Note: the PDK is modified. The flow below ran on ASAP7 with modified .lib files, in which the cells' delays, pin capacitances and power were randomly rescaled. The results are therefore not those of the original ASAP7. The other PDK files (.lef, .gds, wire RC) are unchanged.

**src/rtl/irq_hub_if.sv**
```systemverilog
// Bus and CP0 acknowledge signals of the interrupt hub.
// The master side is the system bridge and CP0; the slave side is irq_hub.
interface irq_hub_if;
  logic [1:0]  addr;
  logic        we;
  logic [31:0] wd;
  logic [31:0] rd;
  logic        ack_valid;
  logic [2:0]  ack_id;

  modport master (
    output addr,
    output we,
    output wd,
    output ack_valid,
    output ack_id,
    input  rd
  );

  modport slave (
    input  addr,
    input  we,
    input  wd,
    input  ack_valid,
    input  ack_id,
    output rd
  );
endinterface

```
**src/rtl/irq_hub.sv**
```systemverilog
// Interrupt hub: synchronises request lines, latches them as level or edge,
// and presents a masked, prioritised vector plus a 4-word register window.
module irq_hub #(
  parameter int N_SRC       = 6,
  parameter int SYNC_STAGES = 2
) (
  input  logic             clk,
  input  logic             rst_n,
  input  logic [N_SRC-1:0] irq_in,
  irq_hub_if.slave         bus,
  output logic [N_SRC-1:0] hw_int,
  output logic             int_req
);

  localparam logic [1:0] ADDR_MASK = 2'd0;
  localparam logic [1:0] ADDR_PEND = 2'd1;
  localparam logic [1:0] ADDR_MODE = 2'd2;
  localparam logic [1:0] ADDR_ID   = 2'd3;

  logic [SYNC_STAGES-1:0][N_SRC-1:0] sync_q, sync_d;
  logic [N_SRC-1:0] hist_q, hist_d;
  logic [N_SRC-1:0] mask_q, mask_d;
  logic [N_SRC-1:0] pend_q, pend_d;
  logic [N_SRC-1:0] mode_q, mode_d;
  logic [N_SRC-1:0] hw_int_q, hw_int_d;
  logic             int_req_q, int_req_d;

  logic [N_SRC-1:0] s;
  logic [N_SRC-1:0] rise;
  logic [N_SRC-1:0] wr_clr;
  logic [N_SRC-1:0] ack_clr;
  logic [N_SRC-1:0] clr;
  logic [N_SRC-1:0] active;
  logic [2:0]       id_val;
  logic             unused_wd_bits;

  assign unused_wd_bits = ^bus.wd[31:N_SRC];

  always_comb begin
    sync_d[0] = irq_in;
    for (int k = 1; k < SYNC_STAGES; k++) begin
      sync_d[k] = sync_q[k-1];
    end
  end

  assign s      = sync_q[SYNC_STAGES-1];
  assign hist_d = s;
  assign rise   = s & ~hist_q;

  always_comb begin
    wr_clr  = '0;
    ack_clr = '0;
    mask_d  = mask_q;
    mode_d  = mode_q;
    if (bus.we) begin
      case (bus.addr)
        ADDR_MASK: mask_d = bus.wd[N_SRC-1:0];
        ADDR_PEND: wr_clr = bus.wd[N_SRC-1:0];
        ADDR_MODE: mode_d = bus.wd[N_SRC-1:0];
        default:   ;
      endcase
    end
    // Out-of-range ack ids simply match no source.
    for (int i = 0; i < N_SRC; i++) begin
      if (bus.ack_valid && (32'(bus.ack_id) == i)) begin
        ack_clr[i] = 1'b1;
      end
    end
    clr = wr_clr | ack_clr;
  end

  // Level sources track the synchronised line; edge sources let a new rise beat a clear.
  always_comb begin
    pend_d = '0;
    for (int i = 0; i < N_SRC; i++) begin
      if (mode_q[i]) begin
        pend_d[i] = rise[i] | (pend_q[i] & ~clr[i]);
      end else begin
        pend_d[i] = s[i];
      end
    end
    hw_int_d  = pend_d & mask_d;
    int_req_d = |hw_int_d;
  end

  always_ff @(posedge clk or negedge rst_n) begin
    if (!rst_n) begin
      sync_q    <= '0;
      hist_q    <= '0;
      mask_q    <= '0;
      pend_q    <= '0;
      mode_q    <= '0;
      hw_int_q  <= '0;
      int_req_q <= 1'b0;
    end else begin
      sync_q    <= sync_d;
      hist_q    <= hist_d;
      mask_q    <= mask_d;
      pend_q    <= pend_d;
      mode_q    <= mode_d;
      hw_int_q  <= hw_int_d;
      int_req_q <= int_req_d;
    end
  end

  assign hw_int  = hw_int_q;
  assign int_req = int_req_q;

  // Lowest index wins, so scan from the top down and let lower bits overwrite.
  always_comb begin
    active = pend_q & mask_q;
    id_val = 3'd0;
    for (int i = N_SRC - 1; i >= 0; i--) begin
      if (active[i]) begin
        id_val = 3'(i + 1);
      end
    end
  end

  always_comb begin
    bus.rd = '0;
    case (bus.addr)
      ADDR_MASK: bus.rd = 32'(mask_q);
      ADDR_PEND: bus.rd = 32'(pend_q);
      ADDR_MODE: bus.rd = 32'(mode_q);
      ADDR_ID:   bus.rd = 32'(id_val);
      default:   bus.rd = '0;
    endcase
  end

endmodule

```
**src/flat_wrapper.sv**
```systemverilog
// flat-port wrapper written by rule: the top's interface ports become plain ports
module irq_hub_flat 
#(
  parameter int N_SRC       = 6,
  parameter int SYNC_STAGES = 2
)
  (clk, rst_n, irq_in, hw_int, int_req, bus_addr, bus_we, bus_wd, bus_ack_valid, bus_ack_id, bus_rd);
  irq_hub_if bus_i ();
  input  logic clk;
  input  logic rst_n;
  input  logic [N_SRC-1:0] irq_in;
  output logic [N_SRC-1:0] hw_int;
  output logic int_req;
  input wire logic [$bits(bus_i.addr)-1:0] bus_addr;
  input wire logic [$bits(bus_i.we)-1:0] bus_we;
  input wire logic [$bits(bus_i.wd)-1:0] bus_wd;
  input wire logic [$bits(bus_i.ack_valid)-1:0] bus_ack_valid;
  input wire logic [$bits(bus_i.ack_id)-1:0] bus_ack_id;
  output wire logic [$bits(bus_i.rd)-1:0] bus_rd;
  assign bus_i.addr = bus_addr;
  assign bus_i.we = bus_we;
  assign bus_i.wd = bus_wd;
  assign bus_i.ack_valid = bus_ack_valid;
  assign bus_i.ack_id = bus_ack_id;
  assign bus_rd = bus_i.rd;
  irq_hub #(.N_SRC(N_SRC), .SYNC_STAGES(SYNC_STAGES)) u_core (.clk(clk), .rst_n(rst_n), .irq_in(irq_in), .bus(bus_i), .hw_int(hw_int), .int_req(int_req));
endmodule
```
**config.mk**
```make
export PLATFORM = asap7
export DESIGN_NAME = irq_hub_flat
export DESIGN_NICKNAME = d
export VERILOG_FILES = /design/src/rtl/irq_hub_if.sv /design/src/rtl/irq_hub.sv /design/src/flat_wrapper.sv
export SDC_FILE = /design/constraint.sdc
export NUM_CORES = 1
export LEC_CHECK = 0
export ABC_AREA = 1
export BUFFER_PORTS_ARGS = -buffer_cell BUFx4_ASAP7_75t_R
export CAP_MARGIN = 40
export CORE_ASPECT_RATIO = 1.25
export CORE_UTILIZATION = 52
export CORNER = WC
export DETAILED_ROUTE_END_ITERATION = 10
export PLACE_DENSITY = 0.82
export SYNTH_ARGS = -nofsm -noshare
export SYNTH_HDL_FRONTEND = slang
export SYNTH_SLANG_ARGS = --single-unit
export WC_NLDM_LIB_FILES = /design/modified/asap7sc7p5t_AO_RVT_SS_nldm_211120.lib /design/modified/asap7sc7p5t_INVBUF_RVT_SS_nldm_220122.lib /design/modified/asap7sc7p5t_OA_RVT_SS_nldm_211120.lib /design/modified/asap7sc7p5t_SIMPLE_RVT_SS_nldm_211120.lib /design/modified/asap7sc7p5t_SEQ_RVT_SS_nldm_220123.lib
```
**constraint.sdc**
```tcl
# times in ps, capacitances in fF
create_clock -name clk -period 355 [get_ports clk]
set_clock_uncertainty 10 [all_clocks]
set_input_delay 71 -clock clk [delete_from_list [all_inputs] [get_ports clk]]
set_output_delay 71 -clock clk [all_outputs]
set_load 1 [all_outputs]
```
**asap7_excerpts/config.mk**
```make
# Some lines of asap7/config.mk
# The design's config.mk overrides what is set with ?=.
export DONT_USE_CELLS          = *x1p*_ASAP7* *xp*_ASAP7*
export DONT_USE_CELLS          += SDF* ICG*
export MIN_ROUTING_LAYER       ?= M2
export MIN_CLK_ROUTING_LAYER   ?= M4
export MAX_ROUTING_LAYER       ?= M7
```
**asap7_excerpts/tech.lef**
```lef
# Some lines of asap7/lef/asap7_tech_1x_201209.lef
LAYER M2
  TYPE ROUTING ;
  DIRECTION HORIZONTAL ;
  WIDTH 0.018 ;
  PITCH 0.045 0.036 ;
END M2
LAYER M3
  TYPE ROUTING ;
  DIRECTION VERTICAL ;
  PITCH 0.036 ;
  WIDTH 0.018 ;
END M3
LAYER M4
  TYPE ROUTING ;
  DIRECTION HORIZONTAL ;
  PITCH 0.048 ;
  WIDTH 0.024 ;
END M4
LAYER M5
  TYPE ROUTING ;
  DIRECTION VERTICAL ;
  PITCH 0.048 ;
  WIDTH 0.024 ;
END M5
LAYER M6
  TYPE ROUTING ;
  DIRECTION HORIZONTAL ;
  PITCH 0.064 ;
  WIDTH 0.032 ;
END M6
LAYER M7
  TYPE ROUTING ;
  DIRECTION VERTICAL ;
  PITCH 0.064 ;
  WIDTH 0.032 ;
  TYPE ROUTING ;
  DIRECTION VERTICAL ;
END M7
# Some lines of asap7/lef/asap7sc7p5t_28_R_1x_220121a.lef
SITE asap7sc7p5t
  CLASS CORE ;
  SIZE 0.054 BY 0.270 ;
END asap7sc7p5t
```
**asap7_excerpts/setRC.tcl**
```tcl
# Some lines of asap7/setRC.tcl
# kohm/um and fF/um, for estimates until the routed wires are extracted.
set_layer_rc -layer M2 -resistance 4.62311E-02 -capacitance 1.84542E-01
set_layer_rc -layer M3 -resistance 3.63251E-02 -capacitance 1.53955E-01
set_layer_rc -layer M4 -resistance 2.03083E-02 -capacitance 1.89434E-01
set_layer_rc -layer M5 -resistance 1.93005E-02 -capacitance 1.71593E-01
set_layer_rc -layer M6 -resistance 1.18619E-02 -capacitance 1.76146E-01
set_layer_rc -layer M7 -resistance 1.25311E-02 -capacitance 1.47030E-01
set_wire_rc -signal -resistance 3.23151E-02 -capacitance 1.73323E-01
set_wire_rc -clock -resistance 5.13971E-02 -capacitance 1.44549E-01
```
**asap7_excerpts/modified/cells.lib**
```liberty
/* modified .lib (not the original values) */
/* Excerpt of the modified library that the flow read. It holds, for a selection of cell families,
   the type with the most total area after synthesis of run 1. Some cells of the worst setup path
   after synthesis of run 1 are included. Delay tables are given for some arcs of that path, cut to
   the rows and columns near its slews and loads. Where several tables fit an arc's edges, the
   slowest sets its delay; tables that set no delay on this path are left out. The other tables are
   samples, cut to their first index points. Units and nominal conditions, the same in each file,
   are given once. Other cells, attributes and tables are omitted. */
/* /design/modified/asap7sc7p5t_AO_RVT_SS_nldm_211120.lib (modified) */
library (asap7sc7p5t_AO_RVT_SS_nldm_211120) {
  delay_model : table_lookup;
  capacitive_load_unit (1,ff);
  leakage_power_unit : "1pW";
  time_unit : "1ps";
  voltage_unit : "1V";
  input_threshold_pct_fall : 50;
  input_threshold_pct_rise : 50;
  nom_voltage : 0.63;
  output_threshold_pct_fall : 50;
  output_threshold_pct_rise : 50;
  slew_lower_threshold_pct_fall : 10;
  slew_lower_threshold_pct_rise : 10;
  slew_upper_threshold_pct_fall : 90;
  slew_upper_threshold_pct_rise : 90;
  lu_table_template (delay_template_7x7_x1) {
    variable_1 : input_net_transition;
    variable_2 : total_output_net_capacitance;
  }
  cell (AO21x1_ASAP7_75t_R) {
    area : 0.08748;
    leakage_power () {
      value : 1069.03;
    }
    pin (Y) {
      direction : output;
      function : "(A1 * A2) + (B)";
      timing () {
        related_pin : "A1";
        timing_sense : positive_unate;
        timing_type : combinational;
        cell_fall (delay_template_7x7_x1) {
          index_1 ("10, 20");
          index_2 ("0.72, 1.44, 2.88");
          values ( \
            "22.3546, 25.7175, 31.4132", \
            "24.4448, 27.7675, 33.4848" \
          );
        }
      }
      timing () {
        related_pin : "B";
        timing_sense : positive_unate;
        timing_type : combinational;
        when : "(!A1 * A2)";
        cell_rise (delay_template_7x7_x1) {
          index_1 ("20, 40, 80");
          index_2 ("0.72, 1.44");
          values ( \
            "18.0026, 21.5473", \
            "22.0873, 25.6823", \
            "27.8043, 31.4503" \
          );
        }
      }
    }
    pin (A1) {
      direction : input;
      capacitance : 0.612262;
      rise_capacitance : 0.612262;
      fall_capacitance : 0.603401;
    }
    pin (A2) {
      direction : input;
      capacitance : 0.62862;
      rise_capacitance : 0.628337;
      fall_capacitance : 0.62862;
    }
    pin (B) {
      direction : input;
      capacitance : 0.629678;
      rise_capacitance : 0.625156;
      fall_capacitance : 0.629678;
    }
  }
}
/* /design/modified/asap7sc7p5t_INVBUF_RVT_SS_nldm_220122.lib (modified) */
library (asap7sc7p5t_INVBUF_RVT_SS_nldm_211120) {
  lu_table_template (delay_template_7x7_x1) {
    variable_1 : input_net_transition;
    variable_2 : total_output_net_capacitance;
  }
  power_lut_template (power_template_7x7_x1) {
    variable_1 : input_transition_time;
    variable_2 : total_output_net_capacitance;
  }
  cell (BUFx2_ASAP7_75t_R) {
    area : 0.0729;
    leakage_power () {
      value : 2300.8;
    }
    pin (Y) {
      direction : output;
      function : "A";
      timing () {
        related_pin : "A";
        timing_sense : positive_unate;
        timing_type : combinational;
        cell_rise (delay_template_7x7_x1) {
          index_1 ("5, 10");
          index_2 ("1.44, 2.88");
          values ( \
            "31.4852, 38.3192", \
            "33.9324, 40.797" \
          );
        }
      }
    }
    pin (A) {
      direction : input;
      capacitance : 0.643255;
      rise_capacitance : 0.643255;
      fall_capacitance : 0.643096;
    }
  }
  cell (INVx1_ASAP7_75t_R) {
    area : 0.04374;
    leakage_power () {
      value : 622.299;
    }
    pin (Y) {
      direction : output;
      function : "!A";
      timing () {
        related_pin : "A";
        timing_sense : negative_unate;
        timing_type : combinational;
        cell_fall (delay_template_7x7_x1) {
          index_1 ("10, 20");
          index_2 ("0.72, 1.44");
          values ( \
            "9.93812, 13.3402", \
            "13.1881, 17.0906" \
          );
        }
      }
      internal_power () {
        related_pin : "A";
        rise_power (power_template_7x7_x1) {
          index_1 ("5, 10, 20");
          index_2 ("0.72, 1.44");
          values ( \
            "0.0767027, 0.0778868", \
            "0.0745101, 0.0761978", \
            "0.0719977, 0.0731646" \
          );
        }
      }
    }
    pin (A) {
      direction : input;
      capacitance : 0.515102;
      rise_capacitance : 0.515102;
      fall_capacitance : 0.51452;
    }
  }
}
/* /design/modified/asap7sc7p5t_OA_RVT_SS_nldm_211120.lib (modified) */
library (asap7sc7p5t_OA_RVT_SS_nldm_211120) {
  lu_table_template (delay_template_7x7_x1) {
    variable_1 : input_net_transition;
    variable_2 : total_output_net_capacitance;
  }
  power_lut_template (power_template_7x7_x1) {
    variable_1 : input_transition_time;
    variable_2 : total_output_net_capacitance;
  }
  cell (OAI21x1_ASAP7_75t_R) {
    area : 0.11664;
    leakage_power () {
      value : 1527.37;
    }
    pin (Y) {
      direction : output;
      function : "(!A1 * !A2) + (!B)";
      timing () {
        related_pin : "A1";
        timing_sense : negative_unate;
        timing_type : combinational;
        cell_rise (delay_template_7x7_x1) {
          index_1 ("5, 10, 20");
          index_2 ("0.72, 1.44");
          values ( \
            "10.4273, 13.6539", \
            "11.4008, 14.6121", \
            "13.4884, 16.7077" \
          );
        }
      }
      internal_power () {
        related_pin : "B";
        when : "(!A1 * A2)";
        rise_power (power_template_7x7_x1) {
          index_1 ("5, 10");
          index_2 ("0.72, 1.44");
          values ( \
            "0.197838, 0.200313", \
            "0.194321, 0.196791" \
          );
        }
      }
    }
    pin (A1) {
      direction : input;
      capacitance : 1.07965;
      rise_capacitance : 1.07965;
      fall_capacitance : 1.0694;
    }
    pin (A2) {
      direction : input;
      capacitance : 0.918085;
      rise_capacitance : 0.918085;
      fall_capacitance : 0.916124;
    }
    pin (B) {
      direction : input;
      capacitance : 1.22594;
      rise_capacitance : 1.22497;
      fall_capacitance : 1.22594;
    }
  }
}
/* /design/modified/asap7sc7p5t_SIMPLE_RVT_SS_nldm_211120.lib (modified) */
library (asap7sc7p5t_SIMPLE_RVT_SS_nldm_211120) {
  lu_table_template (delay_template_7x7_x1) {
    variable_1 : input_net_transition;
    variable_2 : total_output_net_capacitance;
  }
  cell (AND2x2_ASAP7_75t_R) {
    area : 0.08748;
    leakage_power () {
      value : 2010.03;
    }
    pin (Y) {
      direction : output;
      function : "(A * B)";
      timing () {
        related_pin : "A";
        timing_sense : positive_unate;
        timing_type : combinational;
        cell_rise (delay_template_7x7_x1) {
          index_1 ("5, 10, 20");
          index_2 ("1.44, 2.88");
          values ( \
            "23.2319, 27.8902", \
            "24.4026, 29.0586", \
            "26.5533, 31.1948" \
          );
        }
      }
    }
    pin (A) {
      direction : input;
      capacitance : 0.581745;
      rise_capacitance : 0.581745;
      fall_capacitance : 0.5683;
    }
    pin (B) {
      direction : input;
      capacitance : 0.637504;
      rise_capacitance : 0.636854;
      fall_capacitance : 0.637504;
    }
  }
  cell (NAND2x1_ASAP7_75t_R) {
    area : 0.08748;
    leakage_power () {
      value : 989.303;
    }
    pin (Y) {
      direction : output;
      function : "(!A) + (!B)";
      timing () {
        related_pin : "A";
        timing_sense : negative_unate;
        timing_type : combinational;
        cell_rise (delay_template_7x7_x1) {
          index_1 ("5, 10, 20");
          index_2 ("0.72, 1.44");
          values ( \
            "10.5673, 13.9181", \
            "11.7281, 15.1076", \
            "14.2255, 17.5846" \
          );
        }
      }
    }
    pin (A) {
      direction : input;
      capacitance : 0.795413;
      rise_capacitance : 0.795413;
      fall_capacitance : 0.767481;
    }
    pin (B) {
      direction : input;
      capacitance : 0.795022;
      rise_capacitance : 0.794943;
      fall_capacitance : 0.795022;
    }
  }
  cell (NOR2x1_ASAP7_75t_R) {
    area : 0.08748;
    leakage_power () {
      value : 1041.45;
    }
    pin (Y) {
      direction : output;
      function : "(!A * !B)";
      timing () {
        related_pin : "B";
        timing_sense : negative_unate;
        timing_type : combinational;
        cell_rise (delay_template_7x7_x1) {
          index_1 ("20, 40, 80, 160");
          index_2 ("0.72, 1.44");
          values ( \
            "17.8349, 22.9469", \
            "22.1327, 29.0109", \
            "27.4496, 36.496", \
            "33.3698, 45.7105" \
          );
        }
      }
    }
    pin (A) {
      direction : input;
      capacitance : 1.11884;
      rise_capacitance : 1.08658;
      fall_capacitance : 1.11884;
    }
    pin (B) {
      direction : input;
      capacitance : 1.13723;
      rise_capacitance : 1.13723;
      fall_capacitance : 1.13518;
    }
  }
  cell (OR3x1_ASAP7_75t_R) {
    area : 0.08748;
    leakage_power () {
      value : 985.427;
    }
    pin (Y) {
      direction : output;
      function : "(A) + (B) + (C)";
      timing () {
        related_pin : "A";
        timing_sense : positive_unate;
        timing_type : combinational;
        cell_rise (delay_template_7x7_x1) {
          index_1 ("5, 10");
          index_2 ("0.72, 1.44");
          values ( \
            "16.7482, 20.9911", \
            "18.2665, 22.5303" \
          );
        }
      }
    }
    pin (A) {
      direction : input;
      capacitance : 0.620572;
      rise_capacitance : 0.620572;
      fall_capacitance : 0.619736;
    }
    pin (B) {
      direction : input;
      capacitance : 0.57732;
      rise_capacitance : 0.569869;
      fall_capacitance : 0.57732;
    }
    pin (C) {
      direction : input;
      capacitance : 0.577909;
      rise_capacitance : 0.567814;
      fall_capacitance : 0.577909;
    }
  }
  cell (TIEHIx1_ASAP7_75t_R) {
    area : 0.04374;
    leakage_power () {
      value : 0.744823;
    }
    pin (H) {
      direction : output;
      function : "1";
    }
  }
}
/* /design/modified/asap7sc7p5t_SEQ_RVT_SS_nldm_220123.lib (modified) */
library (asap7sc7p5t_SEQ_RVT_SS_nldm_220123) {
  lu_table_template (delay_template_7x7) {
    variable_1 : input_net_transition;
    variable_2 : total_output_net_capacitance;
  }
  power_lut_template (passive_power_template_7x1) {
    variable_1 : input_transition_time;
  }
  cell (DFFASRHQNx1_ASAP7_75t_R) {
    area : 0.37908;
    leakage_power () {
      value : 2402.63;
    }
    pin (QN) {
      direction : output;
      function : "IQN";
      timing () {
        related_pin : "CLK";
        timing_sense : non_unate;
        timing_type : rising_edge;
        cell_fall (delay_template_7x7) {
          index_1 ("5, 10");
          index_2 ("1.44, 2.88");
          values ( \
            "116.608, 135.062", \
            "119.017, 137.475" \
          );
        }
      }
    }
    pin (CLK) {
      direction : input;
      capacitance : 0.386244;
      rise_capacitance : 0.386244;
      fall_capacitance : 0.385722;
      internal_power () {
        when : "(!D * !RESETN * !SETN * !QN)";
        rise_power (passive_power_template_7x1) {
          index_1 ("5, 10, 20");
          values ( \
            "0.195287, 0.19384, 0.19155" \
          );
        }
      }
    }
    pin (D) {
      direction : input;
      capacitance : 0.469752;
      rise_capacitance : 0.469752;
      fall_capacitance : 0.464307;
    }
    pin (RESETN) {
      direction : input;
      capacitance : 0.626582;
      rise_capacitance : 0.626582;
      fall_capacitance : 0.623949;
    }
    pin (SETN) {
      direction : input;
      capacitance : 0.913505;
      rise_capacitance : 0.913505;
      fall_capacitance : 0.913051;
    }
    ff (IQN,IQNN) {
      clear : "!SETN";
      clocked_on : "CLK";
      next_state : "!D";
      preset : "!RESETN";
    }
  }
}
```
Results with the modified .lib:
# Word-level counts from Yosys, hierarchy flattened
# Index checks and enable logic that the tools add are counted.
# op_classes
bitwise_logic,23
reduce_logical,10
muxes,23
eq_ne,8
# op_table
op,count
32-bit one-hot mux with 4 select lines,1
6-bit 2-to-1 mux,4
6-bit AND,3
3-bit 2-to-1 mux,6
1-bit 2-to-1 mux,12
1-bit AND,6
3-bit by 2-bit == test with 1-bit output (second input constant),2
3-bit == test (second input constant),2
1-bit logical AND,6
1-bit inverter,6
6-bit inverter,1
1-bit bitwise OR,6
6-bit bitwise OR,1
6-bit OR reduction,1
2-bit == test (second input constant),2
3-bit by 1-bit == test with 1-bit output (second input constant),1
3-bit zero test,1
2-bit by 1-bit == test with 1-bit output (second input constant),1
2-bit zero test,1
2-bit AND reduction,1
# word_totals
out_inout_bits,39
wordCells,72
regBits,43
in_bits,47

# Depth between registers and ports, before layout
# Gate-level depths: netlist of run 1.
# logic_depth
ltp_word,10
depth_mapped,8
ltp_nobuf,7

# Least setup slack after synthesis of run 1
# Ideal clock, no wire load.
# synth_timing
path_type,register -> output
startpoint,register u_core.pend_q[4]
endpoint,output bus_rd[1]
t_required_ps,274.0
arrival_time_ps,243.8
n_path_buf,0
slack_ps,30.2
path_stages_with_launch,6
cell_sequence,DFFASRHQNx1 > NOR2x1 > AO21x1 > INVx1 > AO21x1 > AO21x1
# synth_via
elab_chain_cells,7
# synth_rtl
item,line,text
start: declaration,irq_hub.sv:23,"logic [N_SRC-1:0] pend_q, pend_d;"
start signal: assignment,irq_hub.sv:99,pend_q <= pend_d;
6-bit AND,irq_hub.sv:111,active = pend_q & mask_q;
3-bit 2-to-1 mux (5 in series),irq_hub.sv:114,if (active[i]) begin
32-bit one-hot mux with 4 select lines,irq_hub.sv:122,case (bus.addr)
end: declaration,flat_wrapper.sv:19,output wire logic [$bits(bus_i.rd)-1:0] bus_rd;
# No other way between the ends. The select of a mux whose other input is x is not followed.

# Worst setup path after layout of run 1
# layout_timing
startpoint,register u_core.mask_q[4]
endpoint,output bus_rd[1]
# layout_via
elab_chain_cells,7
# layout_rtl
item,line,text
start: declaration,irq_hub.sv:22,"logic [N_SRC-1:0] mask_q, mask_d;"
start signal: assignment,irq_hub.sv:98,mask_q <= mask_d;
6-bit AND,irq_hub.sv:111,
3-bit 2-to-1 mux (5 in series),irq_hub.sv:114,
32-bit one-hot mux with 4 select lines,irq_hub.sv:122,
# No other way between the ends. The select of a mux whose other input is x is not followed.

# Use of the excerpt's cells after synthesis of run 1
# synth_cell_usage
cell_type,count,total_area_um2
DFFASRHQNx1,43,16.300
OAI21x1,27,3.149
INVx1,53,2.318
NAND2x1,24,2.100
BUFx2,26,1.895
NOR2x1,15,1.312
AO21x1,12,1.050
AND2x2,6,0.525
OR3x1,6,0.525
TIEHIx1,1,0.044
other types (14),30,4.010
total,243,33.228

# Slew, load and delay along the worst setup path after synthesis of run 1
# Ideal clock, no wire load.
# synth_launch
path_type,register -> output
launch_clock_arrival_ps,0.0
# synth_arcs
cell_type,arc,edge_in_out,in_slew_ps,output_load_fF,cell_delay_ps
DFFASRHQNx1,CLK->QN,rise->fall,0.0,2.78,131.4
NOR2x1,B->Y,fall->rise,76.8,1.07,31.3
AO21x1,B->Y,rise->rise,41.7,1.14,24.4
INVx1,A->Y,rise->fall,17.1,0.60,11.6
AO21x1,A1->Y,fall->fall,11.0,0.63,22.1
AO21x1,A2->Y,fall->fall,10.4,1.00,22.8
# synth_capture
arrival_time_ps,243.8
t_required_ps,274.0
slack_ps,30.2

Results with the modified .lib:
==> results.sh, run 1 <==
export IMPL_drt_initial_drc_count=39
export IMPL_areaGrowthSynthToFinish_pct=32.2
export IMPL_drc=0
export IMPL_crit_path_max_fanout=3
export IMPL_grt_pass1_wl_mm=1.03
export IMPL_core_rowCount=32
export IMPL_synth_ff_latch_count=43
export IMPL_cp_end_kind="output pin"
export IMPL_powerDensity_nw_per_um2=5250
export IMPL_setup_viol=17
export IMPL_crit_cells=6
export IMPL_tritoncts="done"
export IMPL_violations="negative setup slack"
export IMPL_cap_violations=0
export IMPL_port_buffer_count=33
export IMPL_crit_path_frequent_cell="AO21x1"
export IMPL_outcome="finished with violations"
export IMPL_cts_buffers=5
export IMPL_place_detailed_hpwl_um=465
export IMPL_gp_congestion=0.529
export IMPL_clkLatencyLatePin_ps=110
export IMPL_ys_top_cells_by_count="53 x INVx1, 43 x DFFASRHQNx1, 27 x OAI21x1, 26 x BUFx2, 24 x NAND2x1"
export IMPL_reg2reg_to="u_core.int_req"
export IMPL_peakVddDrop_uv=1640
export IMPL_die_x_um=9.15
export IMPL_dr_pass1_iters=3
export IMPL_yosys_area_top_type="DFFASRHQNx1"
export IMPL_grt_start_max_net_pins=35
export IMPL_grt_usage_pct=8.00
export IMPL_fillers=309
export IMPL_yosysUniqueCellTypes=24
export IMPL_yosysMostFrequentCell="INVx1"
export IMPL_p_leak_nw=350
export IMPL_rsz0062_at_grt="true"
export IMPL_relSlewSlack_pct=72.0
export IMPL_h_tree_depth=2
export IMPL_fin_crit_sh_pct=144
export IMPL_vias=2324
export IMPL_cp_arrival_ps=429
export IMPL_clock_sinks=43
export IMPL_cp_top_family="flip-flops"
export IMPL_reg2reg_slack_ps=-32
export IMPL_fin_setup_tns_ps=-1000
export IMPL_worstPathCellList="NOR2x1, AO21x1, INVx1, AO21x1, AO21x1, BUFx6f"
export IMPL_path_buf_inv=2
export IMPL_grt_ovfl_total=0
export IMPL_setup_ws_ps=-155
export IMPL_start_kind="flip-flop"
export IMPL_via_per_inst=5.31
export IMPL_multi_input_area_um2=11.8
export IMPL_synth_top_cell_area_share_pct=49.1
export IMPL_worstSetupEndpoint="bus_rd[1]"
export IMPL_wl_m3_um=346
export IMPL_dieArea_um2=100
export IMPL_path_clk_slew_ps=72
export IMPL_seqCellArea_um2=16.3
export IMPL_start_util_pct=54.4
export IMPL_critical_path_startpoint="u_core.mask_q[4]"
export IMPL_total_power_w=0.000230
export IMPL_synth_area_leaders="DFFASRHQNx1 49%, OAI21x1 9.5%, INVx1 7.0%"
export IMPL_diodes=0
export IMPL_wire_per_inst_um=1.42
export IMPL_nNetsFinal=420
export IMPL_postSynthCellCount=243
export IMPL_reg2reg_depth=7
export IMPL_maxSlewViolCount=0
export IMPL_layout_cells_non_filler=438
export IMPL_yosysSeqAreaShare_pct=49.1
export IMPL_grt_pass1_vias=2311
export IMPL_avgSynthCellArea_um2=0.137
export IMPL_die_h_um=10.9
export IMPL_yosys_warnings=1
export IMPL_ant_nets=0
export IMPL_cp_required_ps=274
export IMPL_final_hold_violation_count=0
export IMPL_clock_root_buffer="BUFx2"
export IMPL_slowest_stage="DFFASRHQNx1"
export IMPL_hold_path_class="input pin to flip-flop"
export IMPL_hold_ws_ps=12.2
export IMPL_fmax_mhz=1960
export IMPL_fin_crit_ps=510
export IMPL_timing_rr_start="u_core.pend_q[4]"
export IMPL_wl_m2_um=183
export IMPL_postSynth_asyncResetShare_pct=100
export IMPL_route_m4_wl_um=57
export IMPL_numPlacedInstances=398
export IMPL_ios=86
export IMPL_slowest_delay_ps=155
export IMPL_routed_wl_um=620
export IMPL_drive_above_1_share_pct=28.9
export IMPL_core_um2=61.1
export IMPL_clock_path_buffers=2
export IMPL_worst_pin_slew_ps=89.7
export IMPL_syn_area_um2=33.2
export IMPL_post_place_ws_ps=-33.7
export IMPL_crit_type="flip-flop to output pin"
export IMPL_ys_flop_type="DFFASRHQNx1"
[metrics by stage]
stage | utilization (%) | area (µm²)
2_1_floorplan | - | 36.2
3_3_place_gp | 66.3 | 40.5
3_5_place_dp | 66.3 | 40.5
4_1_cts | 71.6 | 43.8
5_1_grt | 71.9 | 43.9
6_report | 71.9 | 43.9
[what timing repair did]
action                                  in CTS  in global routing
endpoints found under the setup margin      14                 16
setup buffers                                3                  1
pin swaps                                    7                  2
hold buffers                                27                  1
gates cloned                                 0                  0
endpoints found under the hold margin       70                  4
[routing by layer]
metal  vias to the layer above  part of all wire, %  GRT usage, %
M7                           -                    0             0
M6                           0                    0             0
M5                           0                  5.2          3.30
M4                          36                  9.2          2.56
M3                         136                   56          18.0
M2                        1247                   30          15.0
M1                         905                    -             -
[registers in the layout, summed over array words and instances (netlist names)]
name	cells
u_core.hist_d	6
u_core.hist_q	6
u_core.hw_int	6
u_core.int_req	1
u_core.mask_q	6
u_core.mode_q	6
u_core.pend_q	6
u_core.sync_d	6
[cell usage in the layout, fill, tap and decap left out, drive strengths merged]
master,instances
NAND3,3
AO22,2
AND2,6
BUF,91
OAI21,27
AND3,6
INV,59
OR3,6
NAND2,27
AO21,12
AO221,3
AOI21,1
NOR2,15
AOI22,4
TIEHI,43
TIELO,26
DFFASRHQN,43
[area by class of cell]
cell class | count | area share, %
Sequential cell | 43 | 37.1
Multi-Input combinational cell | 112 | 26.8
Timing Repair Buffer | 86 | 17.9
Tie cell | 69 | 6.87
Inverter | 56 | 5.81
Tap cell | 64 | 4.25
Clock buffer | 5 | 0.830
Clock inverter | 3 | 0.432
[report_power, final]
part	switching, W	internal (W)	total, W	leakage [nW]
clock network	0.0000334	0.00000943	0.0000428	7.93
logic	0.0000496	0.0000342	0.0000841	281
registers	0.00000757	0.0000959	0.000103	61.4
[how the worst min path moves through the flow]
stage                     startpoint               end  slack (ps)  cells past startpoint
finish                 bus_ack_id[2]  u_core.pend_q[0]          12                      5
global route               bus_wd[4]  u_core.mask_q[4]           8                      4
CTS                           bus_we  u_core.mode_q[4]         0.2                      3
detailed placement  u_core.sync_d[6]  u_core.hist_d[0]          75                      1
global placement    u_core.sync_d[7]  u_core.hist_d[1]          74                      1
floorplan                      rst_n  u_core.hist_d[0]          24                      0
[cell families (layout without fill, tap and decap cells)]
logic type / count (synthesis) / in the layout / share of synthesized area, %
buffers and inverters: 86 / 150 / 15.3
other: 2 / 69 / 0.263
DFF: 43 / 43 / 49.1
and+or+nand+nor: 63 / 63 / 18.6
AOI/OAI and AO/OA: 49 / 49 / 16.8
[worst reg2reg max path: stages, from the launching register on]
cell and delay, ps:
DFFASRHQNx1 154, BUFx3 60, BUFx3 39, NOR2x1 20, OAI21x1 16, OAI21x1 21
AOI22x1 21, NAND3x2 14
Power figures use the tool's default switching activity.
==> inputs of run 2 (changes only) <==
==> constraint.sdc (replaced) <==
# times in ps, capacitances in fF
create_clock -name clk -period 355 [get_ports clk]
set_clock_uncertainty 10 [all_clocks]
set_input_delay 17.75 -clock clk [delete_from_list [all_inputs] [get_ports clk]]
set_output_delay 17.75 -clock clk [all_outputs]
set_load 1 [all_outputs]
Results with the modified .lib:
==> run 2 against run 1 <==
Effect of this change:
- the run still ends with negative setup slack unresolved
- via count increased by 3.7%
- die area unchanged
- critical path depth unchanged
- combinational power down 1%
- sequential share of layout area fell by 0.69 points
- register-to-register slack gained 4 ps
- worst setup slack gained 66 ps
- wire length rose by 0.97%
- non-clock buffer count grew 16
- final cell count increased by 3.2%
- power shrank 2.4%
- sequential power about the same
- critical path type unchanged
==> results.sh, run 2 (same netlist as run 1, synthesis figures left out) <==
export IMPL_drt_initial_drc_count=30
export IMPL_grt_pass1_vias=2424
export IMPL_tritoncts="done"
export IMPL_fin_crit_sh_pct=125
export IMPL_core_um2=61.1
export IMPL_timing_rr_start="u_core.pend_q[4]"
export IMPL_total_power_w=0.000225
export IMPL_nNetsFinal=436
export IMPL_relSlewSlack_pct=68.0
export IMPL_worstPathCellList="NOR2x1, AO21x1, INVx1, AO21x1, AO21x1, BUFx6f"
export IMPL_clock_sinks=43
export IMPL_powerDensity_nw_per_um2=5020
export IMPL_ios=86
export IMPL_rsz0062_at_grt="true"
export IMPL_post_place_ws_ps=17.9
export IMPL_reg2reg_to="u_core.int_req"
export IMPL_power_frac_seq_pct=46.4
export IMPL_p_leak_nw=361
export IMPL_wl_m2_um=192
export IMPL_min_delay_path_depth=6
export IMPL_hold_path_class="input pin to flip-flop"
export IMPL_cp_required_ps=327
export IMPL_slowest_delay_ps=152
export IMPL_routed_wl_um=626
export IMPL_ant_nets=0
export IMPL_die_x_um=9.15
export IMPL_p_sw_share_pct=38.5
export IMPL_grt_ovfl_total=0
export IMPL_start_kind="flip-flop"
export IMPL_setup_ws_ps=-89.3
export IMPL_cp_arrival_ps=417
export IMPL_wire_per_inst_um=1.38
export IMPL_grt_pass1_wl_mm=1.03
export IMPL_violations="negative setup slack"
export IMPL_p_int_w=0.000138
export IMPL_fmax_mhz=2250
export IMPL_cp_end_kind="output pin"
export IMPL_route_m4_wl_um=68
export IMPL_outcome="finished with violations"
export IMPL_cap_violations=0
export IMPL_clock_path_buffers=2
export IMPL_hp_start="bus_ack_id[1]"
export IMPL_gp_congestion=0.523
export IMPL_grt_usage_pct=7.85
export IMPL_final_hold_violation_count=0
export IMPL_via_per_inst=5.33
export IMPL_peakVddDrop_uv=1400
export IMPL_slowest_stage="DFFASRHQNx1"
export IMPL_drive_above_1_share_pct=32.0
export IMPL_cts_buffers=5
export IMPL_fin_area_um2=44.7
export IMPL_place_detailed_hpwl_um=439
export IMPL_fin_util_pct=73.2
export IMPL_reg2reg_slack_ps=-27
export IMPL_port_buffer_count=33
export IMPL_setup_viol=9
export IMPL_hold_ws_ps=6.29
export IMPL_core_rowCount=32
export IMPL_die_h_um=10.9
export IMPL_path_clk_slew_ps=63
export IMPL_clkLatencyLatePin_ps=105
export IMPL_worst_pin_slew_ps=102
export IMPL_maxSlewViolCount=0
export IMPL_grt_start_max_net_pins=44
export IMPL_reg2reg_depth=7
export IMPL_drc=0
export IMPL_clock_root_buffer="BUFx2"
export IMPL_pwr_share_comb_pct=37.0
export IMPL_p_clk_share_pct=16.6
export IMPL_min_to="u_core.pend_q[2]"
export IMPL_layout_common_cells="67 x BUFx2, 51 x INVx1, 43 x DFFASRHQNx1, 43 x TIEHIx1, 28 x BUFx4"
export IMPL_wl_m3_um=332
export IMPL_crit_path_frequent_cell="AO21x1"
export IMPL_start_util_pct=54.4
export IMPL_crit_type="flip-flop to output pin"
export IMPL_dpl_cell_area_um2=38.9
export IMPL_diodes=0
export IMPL_dieArea_um2=100
export IMPL_areaGrowthSynthToFinish_pct=34.7
export IMPL_h_tree_depth=2
export IMPL_vias=2410
export IMPL_critical_path_startpoint="u_core.mask_q[4]"
export IMPL_crit_path_max_fanout=3
export IMPL_fin_crit_ps=444
export IMPL_p_sw_w=0.0000865
export IMPL_dr_pass1_iters=4
export IMPL_final_common_cell="BUFx2"
run 2: changes by cell type in the layout (fill, tap and decap cells not counted):
cell,delta
BUFx2,+17
BUFx4,+8
BUFx4f,-7
BUFx6f,-2
INVx1,-2
INVx2,+2
INVx3,-2
run 2: how the worst max path moves through the flow:
stage                                 to  slack (ps)  cells after the start
final                          bus_rd[1]         -89                      6
after global routing           bus_rd[1]        -105                      6
after CTS                      bus_rd[1]         -92                      6
after detailed placement       bus_rd[1]          18                      6
after global placement         bus_rd[1]          17                      6
after floorplan           u_core.int_req          64                      5
run 2: layout make-up:
class                           instances  area [µm²]
Multi-Input combinational cell        112        11.8
Clock buffer                            5       0.365
Inverter                               56        2.58
Timing Repair Buffer                  102        8.81
Tie cell                               69        3.02
Fill cell                             320        16.4
Clock inverter                          1      0.0437
Tap cell                               64        1.87
Sequential cell                        43        16.3
run 2: critical path, delay by kind of cell (launching register included):
kind,cells,cell delay (ps)
AO/OA/AOI/OAI,3,76
flip-flops,1,152
buffers and inverters,2,46
AND/OR/NAND/NOR,1,38
run 2: power by group through the flow:
stage | clock (W) | sequential, W | combinational, W
global route | 0.0000409 | 0.000105 | 0.0000880
finish | 0.0000374 | 0.000104 | 0.0000832
CTS | 0.0000377 | 0.000104 | 0.0000804
detailed placement | 0 | 0.000108 | 0.0000678
floorplan | 0 | 0.000107 | 0.0000532
global placement | 0 | 0.000107 | 0.0000673
run 2: what timing repair did:
action,CTS,global route
endpoints found under the hold margin,74,6
hold buffers,58,5
endpoints found under the setup margin,6,10
pin swaps,6,3
setup buffers,5,3
run 2: through the flow:
step	std cells	TNS (ps)
floorplan	310	0
global placement	377	0
detailed placement	377	0
CTS	446	-431
global route	452	-544
finish	452	-435
run 2: layer usage:
layer | GRT usage [%] | part of all wire (%)
M2 | 15.0 | 31
M3 | 17.2 | 53
M4 | 2.92 | 11
M5 | 3.13 | 5.3
M6 | 0 | 0
M7 | 0 | 0
